<file path="src/rtl/pipe_stage_reg.sv">
// Pipeline stage register: carries one instruction slot (instruction, PC,
// operand lanes, control bundle) from one pipeline stage to the next.
// Supports flush-to-bubble, hold with Tnew aging, and counts bubble cycles.
module pipe_stage_reg #(
  parameter int          NUM_LANES = 2,
  parameter int          CTRL_LEN  = 31,
  parameter int          TNEW_LSB  = 8,
  parameter int          TNEW_W    = 3,
  parameter bit          OUT_DEC   = 1'b1,
  parameter logic [31:0] RESET_PC  = 32'h0000_3000,
  parameter int          CNT_W     = 16
) (
  input  logic                      Clk,
  input  logic                      Reset,
  input  logic                      Flush,
  input  logic                      Hold,
  input  logic                      ValidIn,
  input  logic [31:0]               InsIn,
  input  logic [31:0]               PCIn,
  input  logic [32*NUM_LANES-1:0]   DataIn,
  input  logic [CTRL_LEN-1:0]       CtrlIn,
  output logic                      ValidOut,
  output logic [31:0]               InsOut,
  output logic [31:0]               PCOut,
  output logic [32*NUM_LANES-1:0]   DataOut,
  output logic [CTRL_LEN-1:0]       CtrlOut,
  output logic [CNT_W-1:0]          BubbleCnt
);

  localparam int DATA_W = 32 * NUM_LANES;

  // Reject parameter sets where the Tnew field does not fit or there are no lanes.
  if ((TNEW_LSB + TNEW_W > CTRL_LEN) || (NUM_LANES < 1)) begin : g_param_err
    $error("pipe_stage_reg: illegal parameters (Tnew field outside control bundle or NUM_LANES < 1)");
  end

  // One action per edge, resolved from Flush > Hold > Load.
  typedef enum logic [1:0] {
    ACT_LOAD   = 2'd0,
    ACT_HOLD   = 2'd1,
    ACT_FLUSH  = 2'd2,
    ACT_BUBBLE = 2'd3
  } action_e;

  // Unsigned Tnew decrement that stops at zero instead of wrapping.
  function automatic logic [TNEW_W-1:0] tnew_dec(input logic [TNEW_W-1:0] t);
    logic [TNEW_W-1:0] r;
    if (t == {TNEW_W{1'b0}}) begin
      r = {TNEW_W{1'b0}};
    end else begin
      r = t - TNEW_W'(1);
    end
    return r;
  endfunction

  // Extract the Tnew field from a control bundle.
  function automatic logic [TNEW_W-1:0] get_tnew(input logic [CTRL_LEN-1:0] c);
    return c[TNEW_LSB +: TNEW_W];
  endfunction

  // Replace the Tnew field of a control bundle, leaving all other bits alone.
  function automatic logic [CTRL_LEN-1:0] set_tnew(input logic [CTRL_LEN-1:0] c,
                                                   input logic [TNEW_W-1:0]   t);
    logic [CTRL_LEN-1:0] r;
    r = c;
    r[TNEW_LSB +: TNEW_W] = t;
    return r;
  endfunction

  logic                valid_q, valid_d;
  logic [31:0]         ins_q,   ins_d;
  logic [31:0]         pc_q,    pc_d;
  logic [DATA_W-1:0]   data_q,  data_d;
  logic [CTRL_LEN-1:0] ctrl_q,  ctrl_d;
  logic [CNT_W-1:0]    bcnt_q,  bcnt_d;
  action_e             act_s;
  logic                bubble_s;

  // Resolve the action for this edge; an invalid upstream slot loads a bubble.
  always_comb begin
    act_s = ACT_LOAD;
    if (Flush) begin
      act_s = ACT_FLUSH;
    end else if (Hold) begin
      act_s = ACT_HOLD;
    end else if (!ValidIn) begin
      act_s = ACT_BUBBLE;
    end else begin
      act_s = ACT_LOAD;
    end
  end

  // Compute next slot contents for the selected action.
  always_comb begin
    valid_d = valid_q;
    ins_d   = ins_q;
    pc_d    = pc_q;
    data_d  = data_q;
    ctrl_d  = ctrl_q;
    case (act_s)
      ACT_FLUSH, ACT_BUBBLE: begin
        valid_d = 1'b0;
        ins_d   = 32'h0000_0000;
        pc_d    = RESET_PC;
        data_d  = {DATA_W{1'b0}};
        ctrl_d  = {CTRL_LEN{1'b0}};
      end
      ACT_HOLD: begin
        // Holding ages the stored result-ready distance by one cycle.
        ctrl_d = set_tnew(ctrl_q, tnew_dec(get_tnew(ctrl_q)));
      end
      ACT_LOAD: begin
        valid_d = 1'b1;
        ins_d   = InsIn;
        pc_d    = PCIn;
        data_d  = DataIn;
        ctrl_d  = CtrlIn;
      end
      default: begin
        valid_d = 1'b0;
        ins_d   = 32'h0000_0000;
        pc_d    = RESET_PC;
        data_d  = {DATA_W{1'b0}};
        ctrl_d  = {CTRL_LEN{1'b0}};
      end
    endcase
  end

  // Count edges that leave the stage empty, including holding an empty stage.
  always_comb begin
    bubble_s = 1'b0;
    case (act_s)
      ACT_FLUSH, ACT_BUBBLE: bubble_s = 1'b1;
      ACT_HOLD:              bubble_s = ~valid_q;
      ACT_LOAD:              bubble_s = 1'b0;
      default:               bubble_s = 1'b0;
    endcase
    if (bubble_s && (bcnt_q != {CNT_W{1'b1}})) begin
      bcnt_d = bcnt_q + CNT_W'(1);
    end else begin
      bcnt_d = bcnt_q;
    end
  end

  // Slot and counter state; reset forces an empty slot at once and clears the count.
  always_ff @(posedge Clk or posedge Reset) begin
    if (Reset) begin
      valid_q <= 1'b0;
      ins_q   <= 32'h0000_0000;
      pc_q    <= RESET_PC;
      data_q  <= {DATA_W{1'b0}};
      ctrl_q  <= {CTRL_LEN{1'b0}};
      bcnt_q  <= {CNT_W{1'b0}};
    end else begin
      valid_q <= valid_d;
      ins_q   <= ins_d;
      pc_q    <= pc_d;
      data_q  <= data_d;
      ctrl_q  <= ctrl_d;
      bcnt_q  <= bcnt_d;
    end
  end

  // Outputs come straight from stored state; only the Tnew view may be aged.
  always_comb begin
    ValidOut  = valid_q;
    InsOut    = ins_q;
    PCOut     = pc_q;
    DataOut   = data_q;
    BubbleCnt = bcnt_q;
    if (OUT_DEC) begin
      CtrlOut = set_tnew(ctrl_q, tnew_dec(get_tnew(ctrl_q)));
    end else begin
      CtrlOut = ctrl_q;
    end
  end

endmodule

</file>
<file path="config.mk">
export PLATFORM = ihp-sg13g2
export DESIGN_NAME = pipe_stage_reg
export DESIGN_NICKNAME = d
export VERILOG_FILES = /design/src/rtl/pipe_stage_reg.sv
export SDC_FILE = /design/constraint.sdc
export NUM_CORES = 1
export LEC_CHECK = 0
export ABC_AREA = 0
export BUFFER_PORTS_ARGS = -buffer_cell sg13g2_buf_2
export CAP_MARGIN = 20
export CORE_MARGIN = 24
export CORE_UTILIZATION = 48
export CTS_CLUSTER_DIAMETER = 100
export DETAILED_ROUTE_END_ITERATION = 7
export HOLD_SLACK_MARGIN = 0.02
export PLACE_DENSITY = 0.9
export REMOVE_ABC_BUFFERS = 1
export SYNTH_ARGS = -nofsm -noshare
export SYNTH_HDL_FRONTEND = slang
export SYNTH_SLANG_ARGS = --single-unit
export TNS_END_PERCENT = 50
</file>
<file path="constraint.sdc">
create_clock -name Clk -period 5.3 [get_ports Clk]
set_input_delay 1.06 -clock Clk [delete_from_list [all_inputs] [get_ports Clk]]
set_output_delay 1.06 -clock Clk [all_outputs]
set_load 0.01 [all_outputs]
</file>
* Word level (Yosys, flattened, before mapping)
Cells that the tools add are included. W data, S select, Z words.
Storage, ports and cells: output and inout bits 176, register bits 176, input bits 164, logic and storage cells 29
Cells by class: bitwise gates (word level) 1, eq/ne operators 4, reduce and logical (&&, ||, !) cells 5, multiplexer cells 10, add/subtract/negate cells 2
Operator list (count):
- $pmux W32 S2 | 2
- $pmux W64 S2 | 1
- $pmux W31 S3 | 1
- $add A16 B1 Y16 const B | 1
- $ne A16 B16 Y1 const B | 1
- $mux W2 | 3
- $eq A2 B2 Y1 const B | 2
- $logic_not A3 Y1 | 1
- $mux W3 | 1
- $pmux W1 S3 | 1
- $sub A3 B1 Y3 const B | 1
- $eq A2 B1 Y1 const B | 1
- $logic_not A2 Y1 | 1
- $pmux W1 S2 | 1
- $reduce_bool A2 Y1 | 1
- $reduce_or A2 Y1 | 1
- $logic_and A1 B1 Y1 | 1
- $not A1 Y1 | 1

* Logic depth before layout (Yosys ltp)
Gate-level depths: netlist (run 1).
depth in word-level cells 7, gate-level depth with buffers 7, gate-level depth less buffers 5

* Least setup slack after synthesis (run 1)
OpenSTA, ideal clock, no wires.
kind input to register, start point in Hold, end point reg bcnt_q[8], in the netlist BubbleCnt[8], path buffers 0, arrival 1.669 ns, setup time 0.124 ns, slack 3.507 ns, required time 5.176 ns, cell stages on the path 4, path through mux2_1 a21o_1 nor4_1 xor2_1
Between the ends: cells in the longest elaborated chain, start to end 6, elaborated cells on any way between the ends 9, classes of those cells eq/ne (3); mux (3); reduce/logical (3)
Ends and longest elaborated chain:
- start, declared | RTL line 16 | input logic Hold,
- $mux W2 * | RTL line 84 | end else if (Hold) begin
- $mux W2 * | RTL line 82 | if (Flush) begin
- $eq A2 B2 Y1 | RTL line 132 | case (act_s)
- $reduce_or A2 Y1 | RTL line 132
- $pmux W1 S3 * | RTL line 132
- $logic_and A1 B1 Y1 * | RTL line 138 | if (bubble_s && (bcnt_q != {CNT_W{1'b1}})) begin
- end signal, assigned | RTL line 153 | bcnt_q <= {CNT_W{1'b0}};
- end signal, assigned | RTL line 160 | bcnt_q <= bcnt_d;
- end, declared | RTL line 75 | logic [CNT_W-1:0] bcnt_q, bcnt_d;
Every way passes the cells marked *; elsewhere a longest branch is shown, timed or not. A chain may end at the register's enable or synchronous reset.

* Worst setup path in the final report (run 1)
start point in Hold, end point reg pc_q[5], in the netlist PCOut[5]
Between the ends: cells in the longest elaborated chain, start to end 5, elaborated cells on any way between the ends 8, classes of those cells eq/ne (2); mux (3); reduce/logical (3)
Ends and longest elaborated chain:
- $mux W2 * | RTL line 84
- $mux W2 * | RTL line 82
- $eq A2 B2 Y1 | RTL line 100 | case (act_s)
- $reduce_or A2 Y1 | RTL line 100
- $pmux W32 S2 or $reduce_bool A2 Y1 (tied branches)
- end signal, assigned | RTL line 157 | pc_q <= pc_d;
- end, declared | RTL line 72 | logic [31:0] pc_q, pc_d;
Marks and branches as above.

==> flow_metrics.env, run 1 <==
export IMPL_critPathArrivalTime_ns=2.82
export IMPL_drv_fanout=1
export IMPL_min_from="PCOut[12]$_DFFE_PP1P_"
export IMPL_final_setup_viol_count=0
export IMPL_ys_ff_latch=176
export IMPL_period_share_pct=48.6
export IMPL_grt_pass1_wl_um=50800
export IMPL_drt_first_pass_iters=5
export IMPL_final_nets=1204
export IMPL_synth_distinct_cells=28
export IMPL_hold_class="register to register"
export IMPL_die_area_um2=43900
export IMPL_grtUsageTotal_pct=10.2
export IMPL_ctsResizeCount=0
export IMPL_grt_antenna_before_repair=0
export IMPL_gp_congestion=0.627
export IMPL_clockPowerShare_pct=38.0
export IMPL_ctsLongestPathBuffers=3
export IMPL_die_height_um=210
export IMPL_whs_path_depth=2
export IMPL_drtAntennaViolNets=0
export IMPL_crit_buf_inv=8
export IMPL_io_pins=340
export IMPL_critPathTopFamily="buffers and inverters"
export IMPL_combPwrFrac_pct=6.7
export IMPL_syn_inst=636
export IMPL_cts_setup_buffers=0
export IMPL_final_cell_mix="339 x buf_2, 179 x inv_1, 176 x dfrbpq_1"
export IMPL_relSlewSlack_pct=82.0
export IMPL_grt_max_degree=17
export IMPL_leakage_nw=676
export IMPL_rsz0062_at_grt="no"
export IMPL_yosysWarnings=1
export IMPL_fmax_mhz=388
export IMPL_drc=0
export IMPL_crit_type="input pin to register"
export IMPL_regToRegEndpoint="BubbleCnt[4]$_DFFE_PP0P_"
export IMPL_drive_gt1_share_pct=37.1
export IMPL_drt_iter0_drc=348
export IMPL_dpl_hpwl_um=27600
export IMPL_seq_area_frac_synth_pct=68.8
export IMPL_synth_avg_cell_area_um2=19.7
export IMPL_hold_viol=0
export IMPL_die_width_um=210
export IMPL_via_per_inst=5.92
export IMPL_core_area_um2=25600
export IMPL_clock_root_buffer="buf_8"
export IMPL_clock_sinks=176
export IMPL_crit_fanout=8
export IMPL_worst_slew_pin_slew_ns=0.452
export IMPL_syn2layout_area_growth_pct=37.6
export IMPL_synth_compound_area_share_pct=14.6
export IMPL_synthFlopType="dfrbpq_1"
export IMPL_drt_metal2_wl_um=19000
export IMPL_insertedDiodeCount=0
export IMPL_final_max_slew_viol_count=0
export IMPL_ir_drop_uv=3090
export IMPL_numCtsBuffers=49
export IMPL_wl_metal3_um=14900
export IMPL_critical_path_cell_chain="buf_2 -> nand2b_1 -> nor2_1 -> buf_1 -> buf_1 -> buf_1 -> buf_1 -> buf_1 -> buf_1 -> a22oi_1 -> inv_1"
export IMPL_num_rows=42
export IMPL_critPathCaptureType="register"
export IMPL_post_route_min_period_ns=2.57
export IMPL_synth_mux_area_share_pct=0.869
export IMPL_pwr_share_seq_pct=55.3
export IMPL_clk_transition_reported_paths_ns=0.03
export IMPL_finalWirelength_um=35000
export IMPL_clkLatencyLatePin_ns=0.36
export IMPL_whs_ns=0.294
export IMPL_final_common_cell="buf_2"
export IMPL_start_util_pct=48.9
export IMPL_p_per_area_nw_per_um2=203
export IMPL_cts_tree="done"
export IMPL_reg2reg_depth=4
export IMPL_intPower_mw=2.90
export IMPL_ff2ff_setup_slack_ns=4.11
export IMPL_cp_start_kind="input pin"
export IMPL_crit_top_cell="buf_1"
export IMPL_synth_comb_area_leader="compound AO/OA/AOI/OAI gates"
export IMPL_skew_ns=0.00361
export IMPL_r2r_start="BubbleCnt[0]$_DFFE_PP0P_"
export IMPL_synth_area_um2=12500
export IMPL_switching_share_pct=16.9
export IMPL_synth_xor_area_share_pct=0.464
export IMPL_grt_pass1_vias=6418
export IMPL_cts_hold_buf=0
export IMPL_place_port_buffers=339
export IMPL_status="complete, but fails checks"
export IMPL_routedWlPerCell_um=33.2
export IMPL_switchingPower_mw=0.592
export IMPL_maxCapViolations=0
export IMPL_holdPathEnd="PCOut[12]$_DFFE_PP1P_"
export IMPL_setup_tns_ns=0
export IMPL_fillers=1097
export IMPL_synth_simple_area_share_pct=4.00
export IMPL_dr_wl_metal4_um=1130
export IMPL_required_ns=5.54
export IMPL_vias=6237
export IMPL_max_stage_delay_ns=0.36
export IMPL_overflow=0
export IMPL_violations="fanout limit"
export IMPL_slowest_stage="nor2_1"
export IMPL_htree_levels=5
export IMPL_tap_cells=0
==> synthesized netlist by cell type (2+ instances only) <==
cell / instances / share of area [%]
nand2b_1: 6 / 0.43
and2_1: 4 / 0.29
nand3_1: 7 / 0.51
nor2_1: 7 / 0.41
xnor2_1: 2 / 0.23
buf_2: 19 / 1.4
a21oi_1: 5 / 0.36
nand2_1: 9 / 0.52
buf_1: 45 / 2.6
a21o_1: 4 / 0.41
o21ai_1: 4 / 0.29
nor4_1: 2 / 0.17
inv_1: 163 / 7.1
dfrbpq_1: 176 / 69
mux2_1: 6 / 0.87
a22oi_1: 156 / 14
nand4_1: 5 / 0.43
and4_1: 2 / 0.23
xor2_1: 2 / 0.23
nor3_1: 2 / 0.14
and3_1: 2 / 0.20
nor2b_1: 2 / 0.14
==> worst max-delay path by stage <==
stage / slack (ns) / endpoint / cells past startpoint / from
after floorplan: 0.63 / ctrl_q[10]$_DFF_PP0_ / 2 / Hold
after global placement: 2.53 / PCOut[22]$_DFFE_PP0P_ / 11 / Hold
after detailed placement: 2.41 / PCOut[5]$_DFFE_PP0P_ / 11 / Hold
after CTS: 2.76 / PCOut[5]$_DFFE_PP0P_ / 11 / Hold
after global routing: 2.59 / InsOut[8]$_DFFE_PP0P_ / 11 / Hold
final: 2.73 / PCOut[5]$_DFFE_PP0P_ / 11 / Hold
==> layout make-up <==
type | instances | area, µm² | share of cell area [%]
Multi-Input combinational cell | 232 | 2500 | 14.5
Clock buffer | 49 | 1500 | 8.72
Inverter | 163 | 887 | 5.14
Clock inverter | 16 | 87.1 | 0.505
Sequential cell | 176 | 8620 | 50.0
Timing Repair Buffer | 418 | 3650 | 21.2
==> power groups by stage <==
stage	clock network [mW]	registers, mW	logic (mW)
after global routing	1.39	1.94	0.255
after global placement	0	1.94	0.223
after floorplan	0	1.97	0.0867
after CTS	1.34	1.93	0.234
final	1.33	1.93	0.233
after detailed placement	0	1.95	0.231
==> per-stage QoR <==
step | setup WS, ns | cell area [µm²] | std cells | power (mW) | utilization, %
2_1_floorplan | 0.626 | 12000 | 571 | 2.05 | -
3_3_place_gp | 2.53 | 15700 | 989 | 2.17 | 61.1
3_5_place_dp | 2.41 | 15700 | 989 | 2.18 | 61.1
4_1_cts | 2.76 | 17200 | 1054 | 3.50 | 67.4
5_1_grt | 2.59 | 17200 | 1054 | 3.59 | 67.4
6_report | 2.73 | 17200 | 1054 | 3.50 | 67.4
==> routing by layer <==
| metal | global-route usage [%] | share of wire [%] |
|---|---|---|
| Metal2 | 26.9 | 54 |
| Metal3 | 15.3 | 42 |
| Metal4 | 0.0987 | 3.2 |
| Metal5 | 0 | 0.040 |
==> worst register-to-register path, delay by kind of cell, from the launching register on <==
kind	cells	stage delay [ns]
AOI/OAI and AO/OA	1	0.11
and+or+nand+nor	3	0.70
DFF	1	0.24
==> sequential cells by signal, summed over array words and instances, names as in the netlist <==
register   count
InsOut        32
DataOut       64
ctrl_q        31
BubbleCnt     16
ValidOut       1
PCOut         32
==> logic make-up (layout without fill, tap and decap cells) <==
kind of cell | Yosys count | after routing
buffers and inverters | 228 | 646
AND/OR/NAND/NOR | 53 | 53
flip-flops | 176 | 176
XOR/XNOR | 4 | 4
multiplexers | 6 | 6
AO/OA/AOI/OAI | 169 | 169
Power figures use the tool's default switching activity.
==> run 2: changes to the inputs <==
--- a/config.mk
+++ b/config.mk
@@ -5,11 +5,11 @@
 export SDC_FILE = /design/constraint.sdc
 export NUM_CORES = 1
 export LEC_CHECK = 0
-export ABC_AREA = 0
+export ABC_AREA = 1
 export BUFFER_PORTS_ARGS = -buffer_cell sg13g2_buf_2
 export CAP_MARGIN = 20
 export CORE_MARGIN = 24
-export CORE_UTILIZATION = 48
+export CORE_UTILIZATION = 49
 export CTS_CLUSTER_DIAMETER = 100
 export DETAILED_ROUTE_END_ITERATION = 7
 export HOLD_SLACK_MARGIN = 0.02
==> constraint.sdc (replaced) <==
create_clock -name Clk -period 2.68 [get_ports Clk]
set_input_delay 0.536 -clock Clk [delete_from_list [all_inputs] [get_ports Clk]]
set_output_delay 0.536 -clock Clk [all_outputs]
set_load 0.01 [all_outputs]
==> run 2 against run 1 <==
  * Non-clock buffer count rose by 14
  * Highest routed layer is now Metal4
  * Synthesized cell count up 30%
  * Critical path type is now register to register
  * Flip-flop and latch count unchanged
  * The run still ends with fanout limit unresolved
  * First-iteration DRC count up 17%
  * Die area up 4.8%
  * Sequential power increased by 96%
  * Power increased by 98%
  * Final area grew 6.6%
  * Clock power grew 98%
  * Area after synthesis up 8.4%
  * Clock skew is 0.0033 ns higher
==> flow_metrics.env, run 2 <==
export IMPL_status="complete, but fails checks"
export IMPL_violations="fanout limit"
export IMPL_vias=6891
export IMPL_tap_cells=0
export IMPL_use_metal4_pct=0.213
export IMPL_dp_cells=1192
export IMPL_synth_simple_area_share_pct=13.4
export IMPL_critPathArrivalTime_ns=2.55
export IMPL_syn2layout_area_growth_pct=35.4
export IMPL_synth_distinct_cells=17
export IMPL_num_rows=43
export IMPL_final_setup_viol_count=0
export IMPL_cts_setup_buffers=0
export IMPL_switching_share_pct=17.2
export IMPL_maxCapViolations=0
export IMPL_seq_area_frac_synth_pct=63.5
export IMPL_overflow=0
export IMPL_netlist_area_leader_share_pct=63.5
export IMPL_clock_sinks=176
export IMPL_place_port_buffers=339
export IMPL_final_common_cell="buf_2"
export IMPL_p_per_area_nw_per_um2=376
export IMPL_hold_viol=0
export IMPL_critPathCaptureType="register"
export IMPL_via_per_inst=5.48
export IMPL_yosysMostFrequentCell="inv_1"
export IMPL_ys_ff_latch=176
export IMPL_grt_max_degree=17
export IMPL_finalWirelength_um=36700
export IMPL_crit_type="register to register"
export IMPL_grt_pass1_wl_um=52700
export IMPL_multi_input_area_um2=3450
export IMPL_htree_levels=5
export IMPL_numCtsBuffers=49
export IMPL_drt_first_pass_iters=4
export IMPL_skew_ns=0.00687
export IMPL_synth_xor_area_share_pct=0.748
export IMPL_clkLatencyLatePin_ns=0.37
export IMPL_grtUsageTotal_pct=10.3
export IMPL_drive_gt1_share_pct=33.0
export IMPL_ctsResizeCount=0
export IMPL_pwr_share_seq_pct=54.8
export IMPL_synth_area_um2=13600
export IMPL_seqCellArea_um2=8620
export IMPL_grt_antenna_before_repair=0
export IMPL_insertedDiodeCount=0
export IMPL_clock_root_buffer="buf_8"
export IMPL_wl_metal3_um=15700
export IMPL_grt_pass1_vias=6888
export IMPL_synthFlopType="dfrbpq_1"
export IMPL_io_pins=340
export IMPL_metal2_usage_pct=27.0
export IMPL_period_share_pct=86.0
export IMPL_drc=0
export IMPL_grt_busiest_layer="Metal2"
export IMPL_die_area_um2=46000
export IMPL_p_total_mw=6.91
export IMPL_clockPowerShare_pct=38.1
export IMPL_stdcell_count=1257
export IMPL_relSlewSlack_pct=87.5
export IMPL_drt_metal2_wl_um=19700
export IMPL_yosysWarnings=1
export IMPL_ir_drop_uv=3470
export IMPL_dr_wl_metal4_um=1290
export IMPL_drt_iter0_drc=407
export IMPL_cts_hold_buf=0
export IMPL_drtAntennaViolNets=0
export IMPL_synth_avg_cell_area_um2=16.4
export IMPL_syn_inst=829
export IMPL_dpl_hpwl_um=29400
export IMPL_final_cell_mix="341 x buf_2, 194 x inv_1, 176 x dfrbpq_1"
export IMPL_yosys_top_cells_area="dfrbpq_1 63%, o21ai_1 11%, nand2_1 9.3%"
export IMPL_fmax_mhz=434
export IMPL_intPower_mw=5.73
export IMPL_combPwrFrac_pct=7.1
export IMPL_rsz0062_at_grt="no"
export IMPL_synth_largest_area_cell="dfrbpq_1"
export IMPL_cp_start_kind="register"
export IMPL_start_util_pct=50.3
export IMPL_leakage_nw=696
export IMPL_whs_ns=0.284
export IMPL_routedWlPerCell_um=29.2
export IMPL_synth_commonest_cells="178 x inv_1, 176 x dfrbpq_1, 174 x nand2_1, 162 x o21ai_1, 65 x buf_1"
export IMPL_grtUsagemetal3_pct=15.5
export IMPL_largest_register_ffs=64
export IMPL_drv_fanout=1
export IMPL_final_max_slew_viol_count=0
export IMPL_hold_class="register to register"
export IMPL_clk_transition_reported_paths_ns=0.03
export IMPL_worst_slack_ns=0.375
export IMPL_synth_mux_area_share_pct=0
export IMPL_synth_compound_area_share_pct=11.3
export IMPL_crit_fanout=8
export IMPL_ctsLongestPathBuffers=3
export IMPL_final_nets=1407
export IMPL_required_ns=2.93
export IMPL_stdcell_area_um2=18400
export IMPL_place_area_um2=16800
export IMPL_synth_comb_area_leader="simple AND/OR/NAND/NOR gates"
export IMPL_switchingPower_mw=1.19
export IMPL_worst_slew_pin_slew_ns=0.315
export IMPL_dp_slack_ns=0.469
export IMPL_core_area_um2=27000
export IMPL_die_width_um=214
export IMPL_die_height_um=214
export IMPL_cts_tree="done"
export IMPL_post_route_min_period_ns=2.30
export IMPL_gp_congestion=0.606
export IMPL_fillers=1181
## run 2: changes by cell type after synthesis, moves of 3 or more
cell / delta
o21ai_1: +158
buf_1: +20
nand2_1: +165
and2_1: -3
nand2b_1: -6
nand2_2: +21
buf_4: +3
nand4_1: -4
inv_1: +15
mux2_1: -6
buf_2: -19
a21o_1: -4
a22oi_1: -156
nand3_1: +11
## run 2: worst paths after layout
path	slack, ns	start	cells after the start	endpoint
min in group asynchronous	0.57	Reset	2	PCOut[10]$_DFFE_PP0P_
max	0.38	BubbleCnt[0]$_DFFE_PP0P_	11	BubbleCnt[3]$_DFFE_PP0P_
min reg2reg	0.28	DataOut[58]$_DFFE_PP0P_	2	DataOut[58]$_DFFE_PP0P_
max in group asynchronous	1.41	Reset	5	ctrl_q[6]$_DFFE_PP0N_
max reg2reg	0.38	BubbleCnt[0]$_DFFE_PP0P_	11	BubbleCnt[3]$_DFFE_PP0P_
min	0.28	DataOut[58]$_DFFE_PP0P_	2	DataOut[58]$_DFFE_PP0P_
## run 2: cells by family after synthesis
group | count (synthesis)
and+or+nand+nor | 230
AOI/OAI and AO/OA | 169
xor gates and xnor gates | 7
buffers and inverters | 247
DFF | 176
## run 2: metrics by stage
| stage | util [%] | TNS, ns |
|---|---|---|
| after floorplan | - | -488.11 |
| after global placement | 62.2 | 0 |
| after detailed placement | 62.2 | 0 |
| after CTS | 68.1 | 0 |
| after global routing | 68.1 | 0 |
| final | 68.1 | 0 |
## run 2: final cells by class
class / instances / area share, %
repair buffers: 432 / 20.4
flip-flops and latches: 176 / 46.9
multi-input cells: 406 / 18.8
clock inverters: 16 / 0.474
inverters: 178 / 5.27
clock buffers: 49 / 8.18
## run 2: power by group through the flow
| stage | Clock (mW) | Combinational [mW] | Sequential, mW |
|---|---|---|---|
| after detailed placement | 0 | 0.483 | 3.82 |
| final | 2.63 | 0.492 | 3.79 |
| after global routing | 2.76 | 0.534 | 3.80 |
| after CTS | 2.65 | 0.490 | 3.79 |
| after global placement | 0 | 0.466 | 3.81 |
| after floorplan | 0 | 0.203 | 3.86 |
## run 2: metal layers
metal   vias to the layer above  part of all wire [%]
Metal2                     3227                    54
Metal1                     3476                     -
Metal4                        0                   3.5
Metal5                        -                     0
Metal3                      188                    43
## run 2: critical path, cell delays in order, from the launching register on
cell      delay, ns
dfrbpq_1       0.24
nand2_2        0.11
nor3_2         0.16
nand4_1        0.25
nor3_2         0.19
nand3_1        0.25
nor3_2         0.14
nand3_1        0.29
nand2_2        0.16
buf_1          0.27
nand2_2        0.10
nand2_2        0.04
==> run 3: changes to the inputs <==
--- a/config.mk
+++ b/config.mk
@@ -8,13 +8,14 @@
 export ABC_AREA = 1
 export BUFFER_PORTS_ARGS = -buffer_cell sg13g2_buf_2
 export CAP_MARGIN = 20
+export CELL_PAD_IN_SITES_DETAIL_PLACEMENT = 0
+export CELL_PAD_IN_SITES_GLOBAL_PLACEMENT = 1
 export CORE_MARGIN = 24
-export CORE_UTILIZATION = 49
+export CORE_UTILIZATION = 37
 export CTS_CLUSTER_DIAMETER = 100
 export DETAILED_ROUTE_END_ITERATION = 7
 export HOLD_SLACK_MARGIN = 0.02
-export PLACE_DENSITY = 0.9
-export REMOVE_ABC_BUFFERS = 1
+export PLACE_DENSITY = 0.89
 export SYNTH_ARGS = -nofsm -noshare
 export SYNTH_HDL_FRONTEND = slang
 export SYNTH_SLANG_ARGS = --single-unit
==> run 3 against run 2 <==
  * The run still ends with fanout limit unresolved
  * Fmax is 5.1% higher
  * Critical path depth unchanged
  * Highest routed layer unchanged
  * Global-route usage is 2.2 points lower
  * Power is 0.13% higher
  * Final area shrank 0.26%
==> flow_metrics.env, run 3 (synthesis gave the netlist of run 2 again) <==
export IMPL_via_per_inst=5.20
export IMPL_ctsResizeCount=0
export IMPL_num_rows=50
export IMPL_clk_transition_reported_paths_ns=0.03
export IMPL_violations="fanout limit"
export IMPL_numCtsBuffers=49
export IMPL_cts_hold_buf=0
export IMPL_tap_cells=0
export IMPL_die_height_um=240
export IMPL_io_pins=340
export IMPL_die_width_um=240
export IMPL_start_util_pct=37.5
export IMPL_grt_max_degree=17
export IMPL_grt_pass1_wl_um=52500
export IMPL_cts_setup_buffers=0
export IMPL_finalWirelength_um=36100
export IMPL_period_share_pct=81.8
export IMPL_status="complete, but fails checks"
export IMPL_drtAntennaViolNets=0
export IMPL_cts_tree="done"
export IMPL_clock_sinks=176
export IMPL_final_max_slew_viol_count=0
export IMPL_ctsLongestPathBuffers=3
export IMPL_whs_ns=0.287
export IMPL_critPathArrivalTime_ns=2.44
export IMPL_crit_fanout=8
export IMPL_p_per_area_nw_per_um2=377
export IMPL_maxCapViolations=0
export IMPL_rsz0062_at_grt="no"
export IMPL_post_route_min_period_ns=2.19
export IMPL_drv_fanout=1
export IMPL_grt_busiest_layer="Metal2"
export IMPL_leakage_nw=1240
export IMPL_fmax_mhz=456
export IMPL_final_setup_viol_count=0
export IMPL_grt_pass1_vias=6847
export IMPL_die_area_um2=57400
export IMPL_clock_root_buffer="buf_8"
export IMPL_place_port_buffers=339
export IMPL_core_area_um2=36200
export IMPL_grtUsagemetal3_pct=13.1
export IMPL_p_total_mw=6.92
export IMPL_insertedDiodeCount=0
export IMPL_clkLatencyLatePin_ns=0.37
export IMPL_final_nets=1400
export IMPL_crit_type="register to register"
export IMPL_vias=6499
export IMPL_routedWlPerCell_um=28.9
export IMPL_synth_net_count=993
export IMPL_grt_antenna_before_repair=0
export IMPL_setup_tns_ns=0
export IMPL_drt_iter0_drc=372
export IMPL_required_ns=2.93
export IMPL_ir_drop_uv=5290
export IMPL_critPathCaptureType="register"
export IMPL_final_common_cell="buf_2"
export IMPL_use_metal4_pct=0.0678
export IMPL_metal2_usage_pct=20.3
export IMPL_htree_levels=5
export IMPL_final_cell_mix="342 x buf_2, 193 x inv_1, 176 x dfrbpq_1"
export IMPL_overflow=0
export IMPL_largest_register_ffs=64
export IMPL_stdcell_count=1250
export IMPL_drc=0
export IMPL_dpl_hpwl_um=29500
export IMPL_drt_first_pass_iters=4
export IMPL_cp_start_kind="register"
export IMPL_drive_gt1_share_pct=33.4
export IMPL_relSlewSlack_pct=87.2
export IMPL_final_core_util_pct=50.7
export IMPL_grtUsageTotal_pct=8.17
export IMPL_worst_slew_pin_slew_ns=0.320
export IMPL_hold_viol=0
export IMPL_gp_congestion=0.603
export IMPL_hold_class="register to register"
export IMPL_skew_ns=0.00448
export IMPL_syn2layout_area_growth_pct=35.0
export IMPL_dp_cells=1185
## run 3: metal layers
layer   wire [µm]  vias up
Metal1          -     3463
Metal2      19500     2956
Metal3      15900       80
Metal4        672        0
Metal5          0        -
## run 3: area by class of cell
class                           count  area (µm²)
Clock buffer                       49        1500
Clock inverter                     16        87.1
Fill cell                        2074       17900
Inverter                          178         971
Multi-Input combinational cell    406        3450
Sequential cell                   176        8620
Timing Repair Buffer              425        3710
## run 3: final timing paths
kind	from	slack, ns	cells after the start	to
worst max-delay path	BubbleCnt[0]$_DFFE_PP0P_	0.49	11	BubbleCnt[2]$_DFFE_PP0P_
worst min-delay path	ctrl_q[12]$_DFFE_PP0N_	0.29	2	ctrl_q[12]$_DFFE_PP0N_
worst max register to register	BubbleCnt[0]$_DFFE_PP0P_	0.49	11	BubbleCnt[2]$_DFFE_PP0P_
worst min register to register	ctrl_q[12]$_DFFE_PP0N_	0.29	2	ctrl_q[12]$_DFFE_PP0N_
max in group asynchronous	Reset	1.49	5	DataOut[2]$_DFFE_PP0P_
min in group asynchronous	Reset	0.47	2	DataOut[56]$_DFFE_PP0P_
## run 3: critical path, cell delays in order, from the launching register on
cell and delay [ns]:
dfrbpq_1 0.24, nand2_2 0.10, nor3_2 0.14, nand4_1 0.23, nor3_2 0.18, nand3_1 0.22
nor3_2 0.14, nand3_1 0.28, nand2_2 0.16, buf_1 0.27, nand2_2 0.09, nand2_2 0.04
## run 3: metrics by stage
step                      setup WS (ns)  cell area (µm²)
after global routing              0.280            18300
final                             0.487            18300
after detailed placement          0.498            16800
after floorplan                   0.415            13600
after CTS                         0.495            18300
after global placement            0.599            16800
## run 3: report_power, final
group          total [mW]  internal [mW]  switching, mW
Combinational       0.472          0.215          0.257
Clock                2.67           1.79          0.875
Sequential           3.79           3.72         0.0655
Total                6.92           5.73           1.20
